$ cat src/rtl/pcs_sync_pkg.sv
// Shared types and constants for the 1000BASE-X receive synchronization block.
// Build option: SYNC_RD_CHECK_EN adds running-disparity consistency to the validity check.
package pcs_sync_pkg;

  typedef enum logic [3:0] {
    LOSS_OF_SYNC,
    COMMA_DETECT_1,
    ACQUIRE_SYNC_1,
    COMMA_DETECT_2,
    ACQUIRE_SYNC_2,
    COMMA_DETECT_3,
    SYNC_ACQUIRED_1,
    SYNC_ACQUIRED_2,
    SYNC_ACQUIRED_2A,
    SYNC_ACQUIRED_3,
    SYNC_ACQUIRED_3A,
    SYNC_ACQUIRED_4,
    SYNC_ACQUIRED_4A
  } sync_state_t;

  localparam logic [6:0] COMMA_POS    = 7'b0011111;
  localparam logic [6:0] COMMA_NEG    = 7'b1100000;
  localparam logic [9:0] K28_5_RDN    = 10'b0011111010;
  localparam logic [9:0] K28_5_RDP    = 10'b1100000101;
  localparam logic [1:0] GOOD_CGS_MAX = 2'd3;

  function automatic logic [3:0] ones_count(input logic [9:0] cg);
    logic [3:0] n;
    n = '0;
    for (int unsigned i = 0; i < 10; i++) begin
      n = n + {3'b000, cg[i]};
    end
    return n;
  endfunction

endpackage

$ cat src/rtl/cg_classifier.sv
// Combinational code-group classification: comma, validity, cgbad and next RD.
// Build option: SYNC_RD_CHECK_EN adds the rd/next_rd ports and the disparity rule.
module cg_classifier
  import pcs_sync_pkg::*;
(
  input  logic [9:0] code_group,
`ifdef SYNC_RD_CHECK_EN
  input  logic       rd,
  output logic       next_rd,
`endif
  input  logic       rx_even,
  output logic       comma,
  output logic       valid,
  output logic       cgbad
);

  logic [3:0] ones;

  always_comb begin
    ones  = ones_count(code_group);
    comma = (code_group[9:3] == COMMA_POS) || (code_group[9:3] == COMMA_NEG);
`ifdef SYNC_RD_CHECK_EN
    // rd = 1 means positive running disparity
    valid   = (ones == 4'd5) || ((ones == 4'd6) && !rd) || ((ones == 4'd4) && rd);
    next_rd = (ones == 4'd6) ? 1'b1 : ((ones == 4'd4) ? 1'b0 : rd);
`else
    valid   = (ones == 4'd4) || (ones == 4'd5) || (ones == 4'd6);
`endif
    cgbad = !valid || (comma && rx_even);
  end

endmodule

$ cat src/rtl/pcs_synchronization.sv
// 1000BASE-X PCS receive code-group synchronization state machine.
// Build option: SYNC_RD_CHECK_EN enables running-disparity tracking in the validity check.
module pcs_synchronization
  import pcs_sync_pkg::*;
(
  input  logic       clk,
  input  logic       reset,
  input  logic [9:0] rx_code_group,
  output logic       rx_even,
  output logic       sync_status,
  output logic [9:0] sudi
);

  sync_state_t state, state_nxt;
  logic [1:0]  good_cgs, good_cgs_nxt;
  logic        rx_even_nxt, sync_nxt;
  logic        comma, valid, cgbad;
`ifdef SYNC_RD_CHECK_EN
  logic        rd, rd_nxt;
`endif

  cg_classifier u_cg_classifier (
    .code_group (rx_code_group),
`ifdef SYNC_RD_CHECK_EN
    .rd         (rd),
    .next_rd    (rd_nxt),
`endif
    .rx_even    (rx_even),
    .comma      (comma),
    .valid      (valid),
    .cgbad      (cgbad)
  );

  always_comb begin
    state_nxt    = state;
    good_cgs_nxt = '0;
    case (state)
      LOSS_OF_SYNC:     if (comma) state_nxt = COMMA_DETECT_1;
      COMMA_DETECT_1:   state_nxt = (valid && !comma) ? ACQUIRE_SYNC_1 : LOSS_OF_SYNC;
      ACQUIRE_SYNC_1:   if (cgbad) state_nxt = LOSS_OF_SYNC;
                        else if (comma) state_nxt = COMMA_DETECT_2;
      COMMA_DETECT_2:   state_nxt = (valid && !comma) ? ACQUIRE_SYNC_2 : LOSS_OF_SYNC;
      ACQUIRE_SYNC_2:   if (cgbad) state_nxt = LOSS_OF_SYNC;
                        else if (comma) state_nxt = COMMA_DETECT_3;
      COMMA_DETECT_3:   state_nxt = (valid && !comma) ? SYNC_ACQUIRED_1 : LOSS_OF_SYNC;
      SYNC_ACQUIRED_1:  if (cgbad) state_nxt = SYNC_ACQUIRED_2;
      SYNC_ACQUIRED_2:  state_nxt = cgbad ? SYNC_ACQUIRED_3 : SYNC_ACQUIRED_2A;
      SYNC_ACQUIRED_2A: if (cgbad) state_nxt = SYNC_ACQUIRED_3;
                        else if (good_cgs == GOOD_CGS_MAX) state_nxt = SYNC_ACQUIRED_1;
      SYNC_ACQUIRED_3:  state_nxt = cgbad ? SYNC_ACQUIRED_4 : SYNC_ACQUIRED_3A;
      SYNC_ACQUIRED_3A: if (cgbad) state_nxt = SYNC_ACQUIRED_4;
                        else if (good_cgs == GOOD_CGS_MAX) state_nxt = SYNC_ACQUIRED_2;
      SYNC_ACQUIRED_4:  state_nxt = cgbad ? LOSS_OF_SYNC : SYNC_ACQUIRED_4A;
      SYNC_ACQUIRED_4A: if (cgbad) state_nxt = LOSS_OF_SYNC;
                        else if (good_cgs == GOOD_CGS_MAX) state_nxt = SYNC_ACQUIRED_3;
      default:          state_nxt = LOSS_OF_SYNC;
    endcase

    // good_cgs counts good groups while parked in an nA state; cleared on every other path
    if (!cgbad) begin
      case (state)
        SYNC_ACQUIRED_2, SYNC_ACQUIRED_3, SYNC_ACQUIRED_4:
          good_cgs_nxt = 2'd1;
        SYNC_ACQUIRED_2A, SYNC_ACQUIRED_3A, SYNC_ACQUIRED_4A:
          if (good_cgs != GOOD_CGS_MAX) good_cgs_nxt = good_cgs + 2'd1;
        default: good_cgs_nxt = '0;
      endcase
    end

    rx_even_nxt = !rx_even;
    if (state_nxt inside {COMMA_DETECT_1, COMMA_DETECT_2, COMMA_DETECT_3}) rx_even_nxt = 1'b1;

    sync_nxt = state_nxt inside {SYNC_ACQUIRED_1, SYNC_ACQUIRED_2, SYNC_ACQUIRED_2A,
                                 SYNC_ACQUIRED_3, SYNC_ACQUIRED_3A,
                                 SYNC_ACQUIRED_4, SYNC_ACQUIRED_4A};
  end

  always_ff @(posedge clk) begin
    if (reset) begin
      state       <= LOSS_OF_SYNC;
      good_cgs    <= '0;
      rx_even     <= 1'b0;
      sync_status <= 1'b0;
      sudi        <= '0;
`ifdef SYNC_RD_CHECK_EN
      rd          <= 1'b0;
`endif
    end else begin
      state       <= state_nxt;
      good_cgs    <= good_cgs_nxt;
      rx_even     <= rx_even_nxt;
      sync_status <= sync_nxt;
      sudi        <= rx_code_group;
`ifdef SYNC_RD_CHECK_EN
      rd          <= rd_nxt;
`endif
    end
  end

endmodule

$ cat config.mk
export PLATFORM = ihp-sg13g2
export DESIGN_NAME = pcs_synchronization
export DESIGN_NICKNAME = d
export VERILOG_FILES = /design/src/rtl/pcs_sync_pkg.sv /design/src/rtl/cg_classifier.sv /design/src/rtl/pcs_synchronization.sv
export SDC_FILE = /design/constraint.sdc
export NUM_CORES = 1
export LEC_CHECK = 0
export ABC_AREA = 1
export ABC_CLOCK_PERIOD_IN_PS = 2700
export BUFFER_PORTS_ARGS = -buffer_cell sg13g2_buf_2
export CAP_MARGIN = 20
export CORE_AREA = 18 18 81 84
export DETAILED_ROUTE_END_ITERATION = 10
export DIE_AREA = 0 0 99 102
export PLACE_DENSITY_LB_ADDON = 0.1
export SYNTH_ARGS = -nofsm -noshare
export SYNTH_HDL_FRONTEND = slang
export SYNTH_SLANG_ARGS = --single-unit
$ cat constraint.sdc
create_clock -name clk -period 2.7 [get_ports clk]
set_input_delay 0.135 -clock clk [delete_from_list [all_inputs] [get_ports clk]]
set_output_delay 0.135 -clock clk [all_outputs]
set_load 0.05 [all_outputs]
==> metrics.txt, run 1 <==
post-CTS setup buffer count=0; CP Max Fanout=5; Final min period=1.95 ns; Top Ports=24; Root Driver=buf_2; footprint of the multi-input gates=1140 sq um; gr usage total=6.08%; CTS Buffer Depth=2; IO Port Bufs=23; Max-Cap Viols=0; Post-Syn Instances=172; final setup violating endpoints=0; Buf+Inv Stages, Crit Path=2; flops & latches, synth=18; Detail Placement HPWL=3310 um; IR Drop Worst-Case VDD=0.00212 V; P per Cell Area=257 nW/um^2; Tapcells=0; largest cells by area after synthesis=dfrbpq_1 (41%), nand2_1 (10%), nor2_1 (9.3%); DR vias=1174; Worst-Skew Late Latency=0.20 ns; Clock transition at path regs=0.07 ns; yosys warns=1; Fmax achieved=514 MHz; CP Cell Sequence=buf_2, nand2_2, nand3_1, nand3_1, nand3_1, nand2_1, nand2_1, nand3_1, nand3_1, nand2_2, nand2_2, a21oi_2, nor2b_2, nor2b_1, nor2b_1, nor2_2, nand3_1, inv_2, nand2_1, a22oi_1, a21oi_1; most common library cells after synthesis=nand2_1 (31), nor2_1 (28), inv_1 (22); largest family of logic cells by synthesized area=simple AND/OR/NAND/NOR gates; WL/cell=18.4 um; total grt overflow=0; XOR/XNOR share of the synthesized area=2.67%; CTS sink cnt=18; Placer Congestion=0.455; RSZ-0062 raised after global routing=false; Rel. slew slack=91.6%; largest net degree at the start of global routing=9; TritonRoute pass-1 iters=4; top-area cell type share of the netlist area=40.6%; Syn Std Cell Area=2170 sq um; cell taking the most area after synthesis=dfrbpq_1; post-synthesis compound-gate area fraction=9.43%; CTS Hold Bufs=0; initial core utilization=54.2%; max-fanout violation count=0; syn avg cell area=12.6 sq um; die area=10100 sq um; HP Class=in -> reg; CP endpoint kind=flip-flop; WP data arrival=2.03 ns; ys flop type=dfrbpq_1; simple-gate portion of the synthesized area=40.2%; Core ar.=4010 sq um; mux cell area share after synthesis=0%; Routed Antenna Nets=0; Final Power=662 uW; leak pwr=96.2 nW; Site Rows=17; Sequential Area=882 sq um; CP Data Required Time=2.78 ns; H-tree levels=2; fill count=240; vias in the first global route=1136; post-synthesis sequential area ratio=40.6%; DRC=0; R2R Setup Slk=1.48 ns; first-pass GRT wire length=6560 um; final period utilization=72.1%; CTS tree=done; skew final=0.00924 ns; Area Growth Syn to Fin=18.5%; CP top delay family=simple AND/OR/NAND/NOR gates; setup_tns=0 ns; final hold violation count=0; initial antenna violation count=0; die height=102 um; largest stage delay on the critical path=0.20 ns; CP Class=in -> reg; slowest CP cell=nand3_1; Final Slew Violations=0; diode count=0; drt first-iter violations=59; most common cell in the netlist=nand2_1; Worst Max-Slew Pin Slew=0.210 ns; Startpoint Class=input port; Distinct cells, synth=23; ratio of cells with drive above 1 in the final layout=20.4%; Most common cell on crit path=nand3_1; status=finished clean; final worst setup slack=0.753 ns; Vias/cell=5.31; # resized after CTS=0; pre-CTS worst setup slack=0.565 ns; die width=99 um; final WL=4060 um; layout net count=233; WHS=0.0900 ns; total CTS buffers=5
-- tightest hold or removal path, stage by stage --
cell    delay [ns]
buf_2         0.06
inv_1         0.04
nor2_1        0.03
-- flip-flops by register name, summed over array words and instances (netlist names) --
register / count
sudi: 10
state: 4
good_cgs: 2
rx_even: 1
sync_status: 1
-- final timing paths --
kind                                    end        startpoint  cells past startpoint
worst min register to register  good_cgs[0]       good_cgs[0]                      1
worst max-delay path               state[0]  rx_code_group[1]                     21
worst min-delay path                sudi[2]  rx_code_group[2]                      3
worst max register to register  good_cgs[1]          state[3]                      8
-- metrics by stage --
stage	utilization, %	cells	cell area (sq um)
final	64.3	221	2580
after global routing	64.3	221	2580
after CTS	64.3	221	2580
after detailed placement	62.9	214	2520
after global placement	62.9	214	2520
after floorplan	-	189	2300
-- where the power goes --
group	internal, mW	total (mW)	switching [mW]
registers	0.380	0.386	0.00649
clock network	0.0391	0.102	0.0631
logic	0.0584	0.174	0.115
-- cell type report --
class,instances,share of cell area [%]
Clock buffer,5,1.76
Clock inverter,2,0.423
Inverter,25,5.49
Multi-Input combinational cell,127,44.1
Sequential cell,18,34.2
Tie cell,18,5.07
Timing Repair Buffer,26,8.94
-- cell families (layout without fill, tap and decap cells) --
logic type | after synthesis | in the layout
flops | 18 | 18
other cells | 1 | 18
xor+xnor | 4 | 4
simple gates | 103 | 103
buf+inv | 26 | 58
compound gates | 20 | 20
-- per-layer routing --
metal	wire length (um)	vias up	GRT usage (%)
Metal2	2220	501	15.9
Metal5	0	-	0
Metal1	-	644	-
Metal3	1740	29	9.07
Metal4	97	0	0
-- cell usage in the layout, fill, tap and decap left out --
master	netlist	layout
o21ai_1	4	4
xnor2_1	4	4
tiehi	1	18
nand2_1	31	31
nand3_1	9	9
nand4_1	5	5
nor2b_2	1	1
dfrbpq_1	18	18
a21oi_1	9	9
buf_2	0	28
a21oi_2	3	3
nor2b_1	6	6
nand2_2	7	7
nor4_2	1	1
nor3_1	7	7
nor4_1	2	2
nand2b_1	2	2
buf_1	1	3
inv_2	3	3
nor2_2	2	2
a22oi_1	4	4
nor2_1	28	28
and2_1	2	2
inv_1	22	24
Note: power is estimated with default switching activity, not from simulation.
==> inputs of run 2 (changes only) <==
Settings changed: ABC_CLOCK_PERIOD_IN_PS 2700 to 1800, CORE_AREA 18 18 81 84 to default, CORE_UTILIZATION from default to 56, DIE_AREA 0 0 99 102 to default.
Clock period 2.7 ns to 1.8 ns, I/O delays scaled along.
==> run 2 against run 1 <==
Against the previous run:
- sequential share of layout area down 3.5 points
- clock power rose by 47%
- cell count increased by 8.6%
- total power grew 62%
- largest power group unchanged
- the run now ends with setup timing unresolved
- clock-buffer cell count is the same
- via count grew 6.5%
- die area shrank 6.2%
==> metrics.txt, run 2 (synthesis results as in run 1) <==
final hold violation count=0 (unchanged); Area Growth Syn to Fin=32.0%; Detail Placement HPWL=3470 um (+4.8%); H-tree levels=2 (unchanged); highest layer used for signal routing=Metal5; Metal3 WL post-DR=1760 um (+1.1%); Tapcells=0 (unchanged); die width=97.3 um (-1.7%); Clock transition at path regs=0.06 ns (about the same); WL/cell=18.3 um (-0.31%); Site Rows=16 (-1); Top Ports=24 (unchanged); Worst Max-Slew Pin Slew=0.192 ns (-0.0179 ns); most common cell after layout, fill and taps aside=buf_2; Most flops, register=sudi; CTS sink cnt=18 (unchanged); CP Data Required Time=1.87 ns (-0.91 ns); status=finished with violations; Max-Cap Viols=0 (unchanged); DR vias=1250 (+6.5%); Final min period=1.88 ns; DRC=0 (unchanged); pre-CTS worst setup slack=-0.229 ns (-0.794 ns); final WL=4390 um (+8.3%); leak pwr=70.6 nW (-27%); ratio of cells with drive above 1 in the final layout=27.9% (+7.6 points); drt first-iter violations=55 (-6.8%); failing checks=setup timing; die height=97.3 um (-4.6%); die area=9470 sq um (-6.2%); Metal4 wire len=120 um (+24%); Startpoint Class=input port; first-pass GRT wire length=6740 um (+2.7%); initial core utilization=58.0% (+3.8 points); final period utilization=104%; Core ar.=3740 sq um (-6.6%); R2R Setup Slk=0.57 ns (-0.91 ns); Largest regs=sudi (10), state (4), good_cgs (2); IO Port Bufs=23 (unchanged); final core occ=76.6% (+12 points); max-fanout violation count=0 (unchanged); largest stage delay on the critical path=0.15 ns (-0.05 ns); final setup violating endpoints=6 (+6); largest net degree at the start of global routing=9 (unchanged); final worst setup slack=-0.0765 ns (-0.829 ns); CP Class=in -> reg; WP data arrival=1.95 ns (-0.08 ns); most frequent cells in the layout=buf_2 (32), nor2_1 (27), inv_1 (24), nand2_1 (23); total grt overflow=0 (unchanged); Root Driver=buf_2; max FFs per register=10 (unchanged); WHS=0.0513 ns (-0.0387 ns); HP Class=in -> reg; total CTS buffers=5 (unchanged); Fmax achieved=533 MHz; Vias/cell=5.21 (-2.0%); CTS Buffer Depth=2 (unchanged); Metal2 wire length=2470 um (+11%); Final Slew Violations=0 (unchanged); Rel. slew slack=92.3% (+0.72 points); Worst-Skew Late Latency=0.19 ns (about the same); CP endpoint kind=flip-flop; Routed Antenna Nets=0 (unchanged); final instance count without filler cells=240 (+8.6%); CTS Hold Bufs=0 (unchanged); CTS tree=done; DP Cell Count=229 (+7.0%); gr usage total=6.53% (+0.45 points); layout net count=252 (+8.2%); TritonRoute pass-1 iters=4 (unchanged); skew final=0.00790 ns (-0.00133 ns); vias in the first global route=1188 (+4.6%); setup_tns=-0.237 ns (-0.237 ns); Most common cell on crit path=nand3_1; initial antenna violation count=0 (unchanged); RSZ-0062 raised after global routing=true; slowest CP cell=nand3_1; P per Cell Area=373 nW/um^2 (+45%); Placer Congestion=0.471 (+3.5%); CP Cell Sequence=buf_16, nand2_2, nand3_1, nand3_1, nand2_1, nand2_2, nand3_1, nand3_1, nand3_1, nand2_2, nand2_2, a21oi_2, nor2b_2, nor2b_1, nor2b_1, nor2_2, buf_2, nand4_1, nand2_1, nor2_2, nand2_1, nand3_1, nand2_1; CP Max Fanout=3 (-2); diode count=0 (unchanged); IR Drop Worst-Case VDD=0.00244 V (+15%)
[run 2: changes by cell type in the layout (fill, tap and decap cells not counted), moves of 2 or more]
cell	before	now
nand2_2	7	15
inv_4	0	3
a21oi_1	9	5
a21oi_2	3	7
buf_2	28	32
inv_2	3	0
nand2_1	31	23
buf_1	3	15
buf_8	0	2
[run 2: through the flow]
step / total power [mW] / area (sq um)
after CTS: 1.02 / 2700
final: 1.07 / 2870
after global routing: 1.12 / 2870
after detailed placement: 0.873 / 2630
after global placement: 0.859 / 2630
after floorplan: 0.778 / 2300
[run 2: final timing paths]
| kind | cells past startpoint | from | to |
|---|---|---|---|
| worst min register to register | 1 | good_cgs[0] | good_cgs[0] |
| worst max register to register | 10 | state[3] | sync_status |
| worst min-delay path | 2 | reset | rx_even |
| worst max-delay path | 23 | rx_code_group[0] | sync_status |
[run 2: critical path: cells and delay by family]
kind | cells | cell delay [ns]
buffers and inverters | 2 | 0.16
AND/OR/NAND/NOR | 20 | 1.62
AO/OA/AOI/OAI | 1 | 0.09
[run 2: final cells by class]
class	instances	area, sq um
inverters	25	152
flip-flops and latches	18	882
clock inverters	2	10.9
fillers	179	876
multi-input cells	127	1200
repair buffers	45	446
clock buffers	5	45.4
tie cells	18	131
[run 2: report_power, final]
part	internal, mW	switching [mW]
combinational	0.137	0.203
clock	0.0586	0.0909
sequential	0.570	0.00983
[run 2: per-layer routing]
layer   vias up  track usage (%)
Metal5        -                0
Metal2      537             16.7
Metal4        3                0
Metal3       29             10.3
Metal1      681                -
[run 2: what timing repair did]
item                       CTS  global route
setup endpoints to repair    4             8
resized for setup            1            26
pin swaps                    3            18
setup buffers                1             3
==> inputs of run 3 (changes only) <==
Settings changed: CELL_PAD_IN_SITES_DETAIL_PLACEMENT from default to 0, CELL_PAD_IN_SITES_GLOBAL_PLACEMENT from default to 1, CORE_UTILIZATION 56 to 42.
==> run 3 against run 2 <==
Against the previous run:
- the run now ends clean
- critical path depth fell by 1
- non-clock buffer count rose by 2
- flip-flop and latch count did not move
- first-iteration DRC count fell by 7.3%
- sequential power barely moved
- core utilization fell by 18 points
- final area fell by 0.95%
- clock skew rose by 0.0014 ns
- critical endpoint is now state[0]
- largest cell class unchanged
==> metrics.txt, run 3 (synthesis results as in run 1) <==
CTS Hold Bufs=0 (unchanged); final WL=4090 um (-7.0%); vias in the first global route=1205 (+1.4%); Fmax achieved=559 MHz (+5.0%); P per Cell Area=384 nW/um^2 (+2.9%); most frequent cells in the layout=nand2_1 (28), nor2_1 (27), buf_2 (25), inv_1 (24); layout net count=254 (+0.79%); CTS Buffer Depth=2 (unchanged); die width=107 um (+9.9%); die area=11400 sq um (+21%); fill count=298 (+66%); Max-Cap Viols=0 (unchanged); Worst-Skew Late Latency=0.19 ns (about the same); IR Drop Worst-Case VDD=0.00658 V (+170%); switching part of the total=26.7% (-1.8 points); Worst Max-Slew Pin Slew=0.206 ns (+0.0141 ns); initial antenna violation count=0 (unchanged); HP Class=in -> reg; cell internal pwr=799 uW (+4.4%); CP Data Required Time=1.87 ns (about the same); initial core utilization=44.7% (-13 points); max-fanout violation count=0 (unchanged); Final Slew Violations=0 (unchanged); skew final=0.00933 ns (+0.00143 ns); Final Cell Area=2840 sq um (-0.95%); diode count=0 (unchanged); Clock transition at path regs=0.05 ns (about the same); CP endpoint kind=flip-flop; die height=107 um (+9.9%); TritonRoute pass-1 iters=4 (unchanged); RSZ-0062 raised after global routing=true; largest net degree at the start of global routing=9 (unchanged); DP Area=2630 sq um (-0.14%); drt first-iter violations=51 (-7.3%); Most flops, register=sudi; gr usage total=5.35% (-1.2 points); Largest regs=sudi (10), state (4), good_cgs (2); Root Driver=buf_4; first-pass GRT wire length=6680 um (-0.86%); Routed Antenna Nets=0 (unchanged); most common cell after layout, fill and taps aside=nand2_1; H-tree levels=2 (unchanged); total CTS buffers=5 (unchanged); Clock power frac=18.4% (+4.4 points); Final min period=1.79 ns (-0.0886 ns); Core ar.=4870 sq um (+30%); final period utilization=99.3% (-4.9 points); max FFs per register=10 (unchanged); Rel. slew slack=91.8% (-0.56 points); Tapcells=0 (unchanged); Top Ports=24 (unchanged); Site Rows=18 (+2); WL/cell=16.9 um (-7.8%); status=finished clean; Comb power frac=28.2% (-3.6 points); CTS sink cnt=18 (unchanged); Vias/cell=5.21 (about the same); CTS tree=done; Detail Placement HPWL=3260 um (-5.9%); final hold violation count=0 (unchanged); DRC=0 (unchanged); CP Class=in -> reg; leak pwr=136 nW (+92%); Startpoint Class=input port; DR vias=1261 (+0.88%); Area Growth Syn to Fin=30.7%; WP data arrival=1.86 ns (-0.09 ns); switching power=291 uW (-4.3%); footprint of the multi-input gates=1170 sq um (-2.9%); total grt overflow=0 (unchanged); IO Port Bufs=23 (unchanged); Placer Congestion=0.464 (-1.6%); final setup violating endpoints=0 (-6); ratio of cells with drive above 1 in the final layout=24.0% (-3.9 points); sequential group share of total power=53.3% (-0.9 points); CP Max Fanout=5 (+2); Sequential Area=882 sq um (unchanged); Final Power=1.09 mW (+1.9%)
==> run 3: cell count changes in the layout (fill, tap and decap cells not counted) <==
cell and change:
a21oi_1 +3, buf_2 -7, buf_16 -1, inv_4 -2, inv_2 +2, buf_1 +3, a21oi_2 -3, nand2_1 +5
nand2_2 -5, buf_4 +7
==> run 3: path summary, 6_finish.rpt <==
path	from	depth (start not counted)	end	slack [ns]
worst min register to register	good_cgs[0]	1	good_cgs[0]	0.28
worst min-delay path	rx_code_group[4]	3	sudi[4]	0.09
worst max register to register	state[3]	8	good_cgs[1]	0.61
worst max-delay path	rx_code_group[1]	22	state[0]	0.01
==> run 3: cell type report <==
type	instances	area share, %
timing repair buffer	47	15.3
multi-input combinational	127	41.1
tie	18	4.60
clock buffer	5	2.55
inverter	25	5.11
clock inverter	2	0.383
sequential	18	31.0
==> run 3: stage by stage <==
step	hold WS (ns)	instances	setup TNS [ns]	setup WS [ns]	utilization [%]
after floorplan	0.143	189	0	0.0707	-
after global placement	0.273	228	-0.612	-0.117	54.0
after detailed placement	0.276	228	-1.29	-0.201	54.0
after CTS	0.0807	235	0	0.00491	55.7
after global routing	0.0913	242	-0.857	-0.181	58.4
final	0.0912	242	0	0.0122	58.4
==> run 3: repair_timing <==
item	4_1_cts	5_1_grt
endpoints found under the setup margin	1	8
resized for setup	0	12
setup buffers	0	8
pin swaps	3	12
==> run 3: per-layer routing <==
layer   track usage, %  vias up  wire, um
Metal5               0        -         0
Metal4               0        0       165
Metal3            9.12       49      1880
Metal2            12.7      522      2040
Metal1               -      690         -
==> run 3: worst max-delay path, cell delays in order <==
cell and delay, ns:
buf_8 0.06, nand2_2 0.04, nand3_1 0.12, nand3_1 0.09, nand2_1 0.06, nand2_1 0.05
nand3_1 0.13, nand3_1 0.08, buf_4 0.11, nand3_1 0.09, nand2_2 0.06, nand2_2 0.06
a21oi_2 0.10, buf_1 0.09, xnor2_1 0.09, nand2_1 0.07, nand3_1 0.06, buf_4 0.12
buf_1 0.07, nand2_1 0.05, a22oi_1 0.10, a21oi_1 0.08
==> run 3: power by group through the flow <==
stage | sequential [mW] | combinational (mW) | clock (mW)
2_1_floorplan | 0.611 | 0.167 | 0
3_3_place_gp | 0.587 | 0.274 | 0
3_5_place_dp | 0.588 | 0.278 | 0
4_1_cts | 0.581 | 0.280 | 0.210
5_1_grt | 0.583 | 0.339 | 0.228
6_report | 0.582 | 0.308 | 0.201
